===== config.mk =====
export PLATFORM = asap7
export DESIGN_NAME = pwm_update_scheduler
export DESIGN_NICKNAME = d
export VERILOG_FILES = /design/src/rtl/pwm_update_scheduler.sv
export SDC_FILE = /design/constraint.sdc
export NUM_CORES = 1
export LEC_CHECK = 0
export BUFFER_PORTS_ARGS = -buffer_cell BUFx2_ASAP7_75t_R
export CORE_ASPECT_RATIO = 2
export CORE_MARGIN = 1
export CORE_UTILIZATION = 45
export CORNER = BC
export DETAILED_ROUTE_END_ITERATION = 12
export PLACE_DENSITY = 0.62
export SYNTH_ARGS = -nofsm -noshare
export SYNTH_HDL_FRONTEND = slang
export SYNTH_SLANG_ARGS = --single-unit

===== constraint.sdc =====
# times in ps, capacitances in fF
create_clock -name clk -period 460 [get_ports clk]
set_input_delay 23 -clock clk [delete_from_list [all_inputs] [get_ports clk]]
set_output_delay 23 -clock clk [all_outputs]
set_load 5 [all_outputs]

===== src/rtl/pwm_update_scheduler.sv =====
`default_nettype none
// ============================================================================
// pwm_update_scheduler: per-channel PWM generator with period-boundary config
// update (shadow registers) and latched fault shutdown. Rev 1.0
// ============================================================================
module pwm_update_scheduler #(
  parameter int CNT_WIDTH = 16,
  parameter int DT_WIDTH  = 8
) (
  input  logic                 clk,
  input  logic                 reset_n,
  input  logic                 enable,
  input  logic                 cfg_valid,
  output logic                 cfg_ready,
  input  logic [CNT_WIDTH-1:0] cfg_period,
  input  logic [CNT_WIDTH-1:0] cfg_duty,
  input  logic [DT_WIDTH-1:0]  cfg_dt,
  output logic                 cfg_err,
  input  logic                 fault_in,
  input  logic                 fault_clear,
  output logic                 pwm_out,
  output logic [DT_WIDTH-1:0]  dt_value,
  output logic                 period_start,
  output logic                 fault_latched,
  output logic [1:0]           state
);

  typedef enum logic [1:0] {
    IDLE    = 2'd0,
    RUN     = 2'd1,
    PENDING = 2'd2,
    FAULT   = 2'd3
  } state_t;

  state_t               state_q, state_d;
  logic [CNT_WIDTH-1:0] cnt_q, cnt_d;
  logic [CNT_WIDTH-1:0] period_q, period_d;
  logic [CNT_WIDTH-1:0] duty_q, duty_d;
  logic [CNT_WIDTH-1:0] sh_period_q, sh_period_d;
  logic [CNT_WIDTH-1:0] sh_duty_q, sh_duty_d;
  logic [DT_WIDTH-1:0]  sh_dt_q, sh_dt_d;
  logic [DT_WIDTH-1:0]  dt_d;
  logic                 pwm_d, ps_d, err_d;

  logic accept, cfg_good, cfg_bad, at_wrap;

  assign cfg_ready     = ((state_q == IDLE) || (state_q == RUN)) && !fault_in;
  assign accept        = cfg_valid && cfg_ready;
  assign cfg_good      = accept && (cfg_period != '0);
  assign cfg_bad       = accept && (cfg_period == '0);
  assign at_wrap       = (cnt_q == (period_q - CNT_WIDTH'(1)));
  assign state         = state_q;
  assign fault_latched = (state_q == FAULT);

  always_comb begin
    state_d     = state_q;
    cnt_d       = cnt_q;
    period_d    = period_q;
    duty_d      = duty_q;
    dt_d        = dt_value;
    sh_period_d = sh_period_q;
    sh_duty_d   = sh_duty_q;
    sh_dt_d     = sh_dt_q;
    pwm_d       = 1'b0;
    ps_d        = 1'b0;
    err_d       = cfg_bad;

    if (fault_in) begin
      // Fault overrides everything; active values survive so the host can resume.
      state_d     = FAULT;
      cnt_d       = '0;
      sh_period_d = '0;
      sh_duty_d   = '0;
      sh_dt_d     = '0;
    end else begin
      case (state_q)
        IDLE: begin
          cnt_d = '0;
          if (cfg_good) begin
            period_d = cfg_period;
            duty_d   = cfg_duty;
            dt_d     = cfg_dt;
          end
          if (enable && (period_q != '0)) begin
            state_d = RUN;
          end
        end
        RUN, PENDING: begin
          pwm_d = (cnt_q < duty_q);
          ps_d  = (cnt_q == '0);
          cnt_d = at_wrap ? '0 : cnt_q + CNT_WIDTH'(1);
          if (state_q == PENDING) begin
            if (at_wrap) begin
              period_d = sh_period_q;
              duty_d   = sh_duty_q;
              dt_d     = sh_dt_q;
              state_d  = enable ? RUN : IDLE;
            end
          end else if (at_wrap && !enable) begin
            // Stopping this cycle: a config accepted now goes straight to active.
            state_d = IDLE;
            if (cfg_good) begin
              period_d = cfg_period;
              duty_d   = cfg_duty;
              dt_d     = cfg_dt;
            end
          end else if (cfg_good) begin
            sh_period_d = cfg_period;
            sh_duty_d   = cfg_duty;
            sh_dt_d     = cfg_dt;
            state_d     = PENDING;
          end
        end
        FAULT: begin
          cnt_d = '0;
          if (fault_clear) begin
            state_d = IDLE;
          end
        end
        default: begin
          state_d = IDLE;
        end
      endcase
    end
  end

  always_ff @(posedge clk) begin
    if (!reset_n) begin
      state_q      <= IDLE;
      cnt_q        <= '0;
      period_q     <= '0;
      duty_q       <= '0;
      sh_period_q  <= '0;
      sh_duty_q    <= '0;
      sh_dt_q      <= '0;
      dt_value     <= '0;
      pwm_out      <= 1'b0;
      period_start <= 1'b0;
      cfg_err      <= 1'b0;
    end else begin
      state_q      <= state_d;
      cnt_q        <= cnt_d;
      period_q     <= period_d;
      duty_q       <= duty_d;
      sh_period_q  <= sh_period_d;
      sh_duty_q    <= sh_duty_d;
      sh_dt_q      <= sh_dt_d;
      dt_value     <= dt_d;
      pwm_out      <= pwm_d;
      period_start <= ps_d;
      cfg_err      <= err_d;
    end
  end

endmodule
`default_nettype wire


==> metrics.log, run 1 <==
[metrics] layout overhead on the synthesized area: 11.8%
[metrics] critical path class: reg -> reg
[metrics] netlist area before placement: 80.8 um2
[metrics] Fmax achieved: 2.58 GHz
[metrics] clock-pin slew of the registers on the worst-case setup and hold paths: 22 ps
[metrics] post-CTS setup-driven buffer insertion count: 0
[metrics] crit path max fanout: 40
[metrics] final non-filler cell total: 855
[metrics] number of max-slew violations in the final report: 0
[metrics] number of standard-cell rows in the floorplan: 69
[metrics] full die area: 240 um2
[metrics] cells taking the most area after synthesis: DFFHQNx1 36%, OA211x2 12%, AO32x1 6.1%, OR3x1 6.0%, INVx1 5.5%
[metrics] worst setup skew after layout: between 3 and 4 ps
[metrics] Min-Delay Startpoint: cfg_dt[2]
[metrics] Relative slew margins: 60.0%
[metrics] Final Cycle Share: between 80% and 90%
[metrics] min Tclk post-route: between 300 and 400 ps
[metrics] cell type with the largest total area after synthesis: DFFHQNx1
[metrics] Clock Path Buffers: 2
[metrics] floorplan die height: approximately 21 um
[metrics] post-detailed-route via-to-cell ratio: 7.40
[metrics] number of antenna cells inserted: 0
[metrics] wire length of the first global-routing pass: 3.01 mm
[metrics] Yosys warnings: 1
[metrics] critical path startpoint category: flip-flop
[metrics] routed via count: 6330
[metrics] H-Tree Depth: 3
[metrics] CP endpoint kind: flip-flop
[metrics] Total Negative Setup Slacks: 0 ps
[metrics] leading cell types in the layout, fill and taps excluded: 103 x BUFx2, 102 x INVx1, 101 x DFFHQNx1
[metrics] worst-margin pin slew: approximately 130 ps
[metrics] # clock sinks: 101
[metrics] RSZ-0062 raised after global routing: false
[metrics] fraction of synthesized cell area taken by the top area cell type: 36.5%
[metrics] residual antenna-violating net count after detailed routing: 0
[metrics] Worst Path Arrival: 429 ps
[metrics] flop2flop setup slack: 73 ps
[metrics] net count reported at finish: 758
[metrics] outcome: completed
[metrics] R2R Path Start: period_q[1]$_SDFFE_PN0P_
[metrics] worst min-delay path category: in -> reg
[metrics] mean post-synth cell area: roughly 0.12 um2
[metrics] number of different library cells in the post-synthesis netlist: between 40 and 50
[metrics] #FFs+latches synth: slightly above 100
[metrics] cells after synthesis: between 600 and 700
[metrics] placed cell count: 799
[metrics] launch point of the critical path: period_q[1]$_SDFFE_PN0P_
[metrics] endpoint required time on the critical path: 502 ps
[metrics] proportion of layout cells with a drive suffix above 1: 38.1%
[metrics] main flop type after synthesis: DFFHQNx1
[metrics] post-detailed-placement half-perimeter wirelength: 1.34 mm
[metrics] most common cell after layout, fill and taps aside: BUFx2
[metrics] end of the worst hold path: sh_dt_q[2]$_SDFFE_PP0P_
[metrics] number of fill cells in the layout: about 930
[metrics] effective utilization at floorplan: 46.2%
[metrics] Final Hold Viols: 0
[metrics] DRC violations left: 0
[metrics] routability congestion estimate: about 0.57
[metrics] hold depth: 3
[metrics] GR Overflow Total: 0
[metrics] clock network latency to the later pin of the worst-skew pair: 50 ps
[metrics] final setup violation count: 0
[metrics] Peak supply drop: 0.00310 V
[metrics] Post-synth ARST share: 0%
[metrics] Critical R2R Capture: duty_q[5]$_SDFFE_PN0P_
[metrics] WL final: 1.95 mm
[metrics] share of the yosys chip area belonging to registers: 36.5%
[metrics] CTS Root Buffer Type: BUFx4
[metrics] Routed WL per cell: 2.29 um
[metrics] total power density per cell area: 8250 mW/mm2
[metrics] clock tree from TritonCTS: done
[metrics] max-capacitance violation count: 0
[metrics] total iterations of the first detailed-routing run: 4
[metrics] vias in the first global route: 5957
[metrics] number of I/O pins: 61
[metrics] # port buffers: 60
[metrics] worst reg2reg path depth: 9
[metrics] Horiz. Die Dim: 11.5 um
[metrics] nets in the synthesized netlist: 694
[metrics] Lkg Pwr: 0.0580 uW
[metrics] Initial DRC Count: 133
[metrics] maximum number of pins on one net before global-route repair: 45
[metrics] total CTS buffers: 9
[metrics] area inside the core boundary: around 180 um2
[metrics] Tot GR Track Use: 9.84%
==> layout make-up <==
| cell class | count | area [um2] | area share (%) |
|---|---|---|---|
| clock buffers | 15 | 1.92 | 2.13 |
| clock inverters | 1 | 0.102 | 0.113 |
| inverters | 103 | 4.52 | 5.00 |
| multi-input cells | 390 | 42.4 | 46.9 |
| flip-flops and latches | 101 | 29.5 | 32.6 |
| well taps | 138 | 4.02 | 4.46 |
| repair buffers | 107 | 7.90 | 8.75 |
==> synth_stat cells (2+ instances only) <==
library cell	n
AND2x2	12
AND3x1	26
AND4x1	7
AND4x2	2
AO21x1	49
AO221x1	2
AO22x1	6
AO32x1	42
AOI21x1	2
BUFx2	40
BUFx3	9
BUFx6f	5
DFFHQNx1	101
INVx1	102
MAJx2	2
NAND2x1	19
NAND3x1	3
NOR2x1	5
NOR3x1	4
OA211x2	86
OA21x2	5
OA31x2	2
OAI21x1	4
OR2x2	7
OR3x1	55
OR3x2	2
OR4x1	11
OR5x1	4
XNOR2x2	13
XOR2x2	9
==> sequential cells by signal, summed over array words and instances, names as in the netlist <==
register      flops
cfg_err           1
sh_duty_q        16
sh_dt_q           8
state             2
duty_q           16
sh_period_q      16
dt_value          8
period_q         16
period_start      1
cnt_q            16
pwm_out           1
==> report_power, final <==
group	switching (uW)	total, uW	internal, uW	leakage (uW)
registers	9.62	356	346	0.0166
logic	88.1	170	81.9	0.0397
clock network	113	219	106	0.00167
==> worst max-delay path, cell delays in order, from the launching register on <==
cell and delay [ps]:
DFFHQNx1 54, AND4x2 50, AND4x1 35, XNOR2x2 27, OA211x2 23, OR4x1 36
OA33x2 59, NOR2x1 14, BUFx3 36, OA211x2 31
==> logic make-up after synthesis <==
logic type / after synthesis / share of synthesized area [%]
AND/OR/NAND/NOR: 162 / 19.2
flip-flops: 101 / 36.5
AO/OA/AOI/OAI: 204 / 28.5
XOR/XNOR: 22 / 4.37
adder cells (fa/ha/maj): 2 / 0.325
buffers and inverters: 157 / 11.1
==> worst max-delay path by stage <==
stage | to | slack, ps
4_1_cts | duty_q[5]$_SDFFE_PN0P_ | 80
3_3_place_gp | duty_q[9]$_SDFFE_PN0P_ | 80
3_5_place_dp | duty_q[9]$_SDFFE_PN0P_ | 78
6_report | duty_q[5]$_SDFFE_PN0P_ | 73
5_1_grt | duty_q[5]$_SDFFE_PN0P_ | 69
2_1_floorplan | dt_value[0]$_SDFFE_PN0P_ | 154
==> what timing repair did <==
| action | 4_1_cts | 5_1_grt |
|---|---|---|
| endpoints found under the hold margin | 40 | 0 |
| gates resized for setup | 0 | 0 |
| hold buffers | 40 | 0 |
==> layer usage <==
metal	GRT usage, %	vias to the layer above	wire (um)
M4	1.72	50	146
M5	3.48	0	71
M6	0	0	0
M3	22.7	383	1070
M7	0	-	0
M2	19.4	3431	660
M1	-	2466	-
==> metrics by stage <==
stage	setup slack (ps)	total power, uW	util (%)	area [um2]	hold WS, ps
after global placement	80.1	529	48.8	85.4	46.4
after detailed placement	78.1	530	48.8	85.4	46.6
after floorplan	154	510	-	80.8	34.1
after global routing	68.9	762	51.6	90.3	1.25
after CTS	80.1	745	51.6	90.3	2.16
final	73.1	745	51.6	90.3	4.01
(Power assumes the default switching activity.)
==> run 2, diff against run 1 <==
- ABC_AREA: unset -> 1
- PLACE_DENSITY: 0.62 -> 0.64
- clock period: 460 -> 335 ps (I/O delays scaled with it)
==> run 2 against run 1 <==
  * Flip-flop and latch count stayed put
  * Sequential power is 35% higher
  * Worst setup slack worse by 64 ps
  * Non-clock buffer count is 66 higher
  * Sequential share of layout area is 7.5 points lower
  * Cell area is 30% higher
  * Synthesized cell count is 29% higher
  * Worst hold slack worse by 2.0 ps
  * Combinational power is 91% higher
  * Synthesized area is 27% higher
  * Critical path depth is 3 higher
  * Critical endpoint is now duty_q[6]$_SDFFE_PN0P_
==> metrics.log, run 2 <==
[metrics] outcome: completed
[metrics] cell type with the largest total area after synthesis: DFFHQNx1
[metrics] detailed-routing wirelength on M2: ~770 um
[metrics] area inside the core boundary: 224 um2
[metrics] Peak supply drop: 0.00277 V
[metrics] number of fill cells in the layout: 1188
[metrics] GR Overflow Total: 0
[metrics] number of I/O pins: 61
[metrics] netlist area before placement: 103 um2
[metrics] CTS Root Buffer Type: BUFx4
[metrics] total power density per cell area: 9390 mW/mm2
[metrics] endpoint required time on the critical path: 374 ps
[metrics] DRC violations left: 0
[metrics] post-detailed-route via-to-cell ratio: 6.49
[metrics] highest metal layer with signal wires: M5
[metrics] placement-stage worst setup slack: 9.72 ps
[metrics] fraction of synthesized cell area taken by the top area cell type: 28.6%
[metrics] residual antenna-violating net count after detailed routing: 0
[metrics] main flop type after synthesis: DFFHQNx1
[metrics] net count reported at finish: 1003
[metrics] placed cell count: 1019
[metrics] worst setup skew after layout: about 3.6 ps
[metrics] switching share of power: 34.8%
[metrics] routed via count: 7255
[metrics] proportion of layout cells with a drive suffix above 1: 29.5%
[metrics] total CTS buffers: 9
[metrics] Total Negative Setup Slacks: 0 ps
[metrics] most common cell after layout, fill and taps aside: BUFx2
[metrics] share of the yosys chip area belonging to registers: 28.6%
[metrics] CP endpoint kind: flip-flop
[metrics] Initial DRC Count: 73
[metrics] worst-margin pin slew: roughly 140 ps
[metrics] wire length of the first global-routing pass: 3.42 mm
[metrics] M3 Routed Length: 1.19 mm
[metrics] number of standard-cell rows in the floorplan: 78
[metrics] Post-synth ARST share: 0%
[metrics] clock network power share: 26.6%
[metrics] worst reg2reg path depth: 12
[metrics] Worst Path Arrival: 365 ps
[metrics] power share of the sequential group: 43.8%
[metrics] P_sw: 382 uW
[metrics] layout overhead on the synthesized area: 13.8%
[metrics] floorplan die height: 23.4 um
[metrics] vias in the first global route: about 6900
[metrics] H-Tree Depth: 3
[metrics] post-detailed-placement half-perimeter wirelength: 1.57 mm
[metrics] effective utilization at floorplan: 45.9%
[metrics] Yosys warnings: 1
[metrics] Final Cycle Share: 97.2%
[metrics] critical path class: reg -> reg
[metrics] cells after synthesis: 835
[metrics] number of max-slew violations in the final report: 0
[metrics] #FFs+latches synth: 101
[metrics] Lkg Pwr: 0.0736 uW
[metrics] Routed WL per cell: around 1.9 um
[metrics] maximum number of pins on one net before global-route repair: 42
[metrics] min Tclk post-route: 326 ps
[metrics] WL final: between 2 and 2.5 mm
[metrics] total power of the final layout: 1100 uW
[metrics] cells taking the most area after synthesis: DFFHQNx1 29%, OAI21x1 11%, NAND3x1 8.3%, AOI21x1 7.5%, NOR2x1 6.8%
[metrics] top cells by count, synth: 133 x INVx1, 101 x DFFHQNx1, 99 x OAI21x1
[metrics] count leader, synth: INVx1
[metrics] number of different library cells in the post-synthesis netlist: 38
[metrics] number of antenna cells inserted: 0
[metrics] Horiz. Die Dim: 12.7 um
[metrics] nets in the synthesized netlist: 881
[metrics] Fmax achieved: 3.07 GHz
[metrics] Relative slew margins: 55.8%
[metrics] Internal Pwr Total: between 700 and 800 uW
[metrics] total iterations of the first detailed-routing run: 3
[metrics] final setup violation count: 0
[metrics] Clock Path Buffers: 2
[metrics] max-capacitance violation count: 0
[metrics] # port buffers: 60
[metrics] RSZ-0062 raised after global routing: false
[metrics] portion of total power attributed to combinational logic: slightly below 30%
[metrics] worst min-delay path category: in -> reg
[metrics] WL M4: 107 um
[metrics] clock tree from TritonCTS: done
[metrics] mean post-synth cell area: 0.123 um2
[metrics] leading cell types in the layout, fill and taps excluded: 140 x BUFx2, 131 x INVx1, 101 x DFFHQNx1
[metrics] crit path max fanout: 13
[metrics] Tot GR Track Use: 8.89%
[metrics] worst setup margin: just over 9 ps
[metrics] critical path startpoint category: flip-flop
[metrics] clock network latency to the later pin of the worst-skew pair: 52 ps
[metrics] final non-filler cell total: 1118
[metrics] clock-pin slew of the registers on the worst-case setup and hold paths: 24 ps
[metrics] routability congestion estimate: 0.578
[metrics] hold depth: 5
[metrics] # clock sinks: 101
[metrics] Final Hold Viols: 0
[metrics] full die area: roughly 300 um2
## run 2: cell count changes after synthesis, sizes merged, moves of 31 or more
cell   previous run  this run
INV             103       139
OA211            86         1
AND2             13        49
OAI21             4        99
OR3              58         3
NAND3             3        56
AOI21             2        66
AO21             49         7
NOR2              6        85
NAND2            19        50
## run 2: final timing paths
kind | start | to | slack [ps]
min | cfg_dt[7] | sh_dt_q[7]$_SDFFE_PP0P_ | 2
min reg2reg | dt_value[3]$_SDFFE_PN0P_ | dt_value[3]$_SDFFE_PN0P_ | 44
max reg2reg | period_q[4]$_SDFFE_PN0P_ | duty_q[6]$_SDFFE_PN0P_ | 9
max | period_q[4]$_SDFFE_PN0P_ | duty_q[6]$_SDFFE_PN0P_ | 9
## run 2: cells by family (layout without fill, tap and decap cells)
kind of cell	Yosys count	count (layout)	synth area share, %
AOI/OAI and AO/OA	223	223	25.2
xor gates and xnor gates	16	16	2.49
adders and majority gates	1	1	0.128
buffers and inverters	201	328	12.1
DFF	101	101	28.6
and+or+nand+nor	293	293	31.4
## run 2: layout make-up
| type | instances | area [um2] | area share [%] |
|---|---|---|---|
| flip-flops and latches | 101 | 29.5 | 25.2 |
| clock inverters | 3 | 0.292 | 0.249 |
| clock buffers | 13 | 1.62 | 1.38 |
| multi-input cells | 533 | 61.0 | 52.1 |
| inverters | 139 | 6.25 | 5.34 |
| well taps | 156 | 4.55 | 3.89 |
| repair buffers | 173 | 13.9 | 11.9 |
## run 2: per-stage QoR
stage	utilization [%]	cell area [um2]	hold slack, ps
CTS	52.1	117	0.0578
global placement	48.7	109	33.5
finish	52.3	117	1.96
floorplan	-	103	15.8
detailed placement	48.7	109	33.5
global route	52.3	117	0.305
## run 2: layer usage
layer	global-route usage [%]	vias up
M6	0	0
M1	-	2991
M5	2.51	0
M4	1.77	40
M3	20.2	241
M2	18.2	3983
M7	0	-
## run 2: critical path, stage by stage (launching register included)
cell	delay, ps
DFFHQNx1	47
NAND2x1	28
NOR3x1	34
NAND3x1	32
XOR2x2	30
OAI21x1	9
NOR3x2	20
NAND2x2	19
OAI21x1	21
INVx6	18
BUFx6f	24
OAI21x1	9
AOI21x1	9
## run 2: repair_timing
action | CTS | global route
setup buffers | 0 | 3
hold buffers | 80 | 0
resized for setup | 0 | 1
setup endpoints to repair | 0 | 24
hold endpoints to repair | 45 | 0
## run 2: power groups by stage
| stage | Combinational, uW | Clock (uW) | Sequential, uW |
|---|---|---|---|
| detailed placement | 303 | 0 | 501 |
| global placement | 303 | 0 | 501 |
| floorplan | 278 | 0 | 494 |
| global route | 338 | 309 | 483 |
| CTS | 325 | 297 | 482 |
| finish | 325 | 293 | 482 |
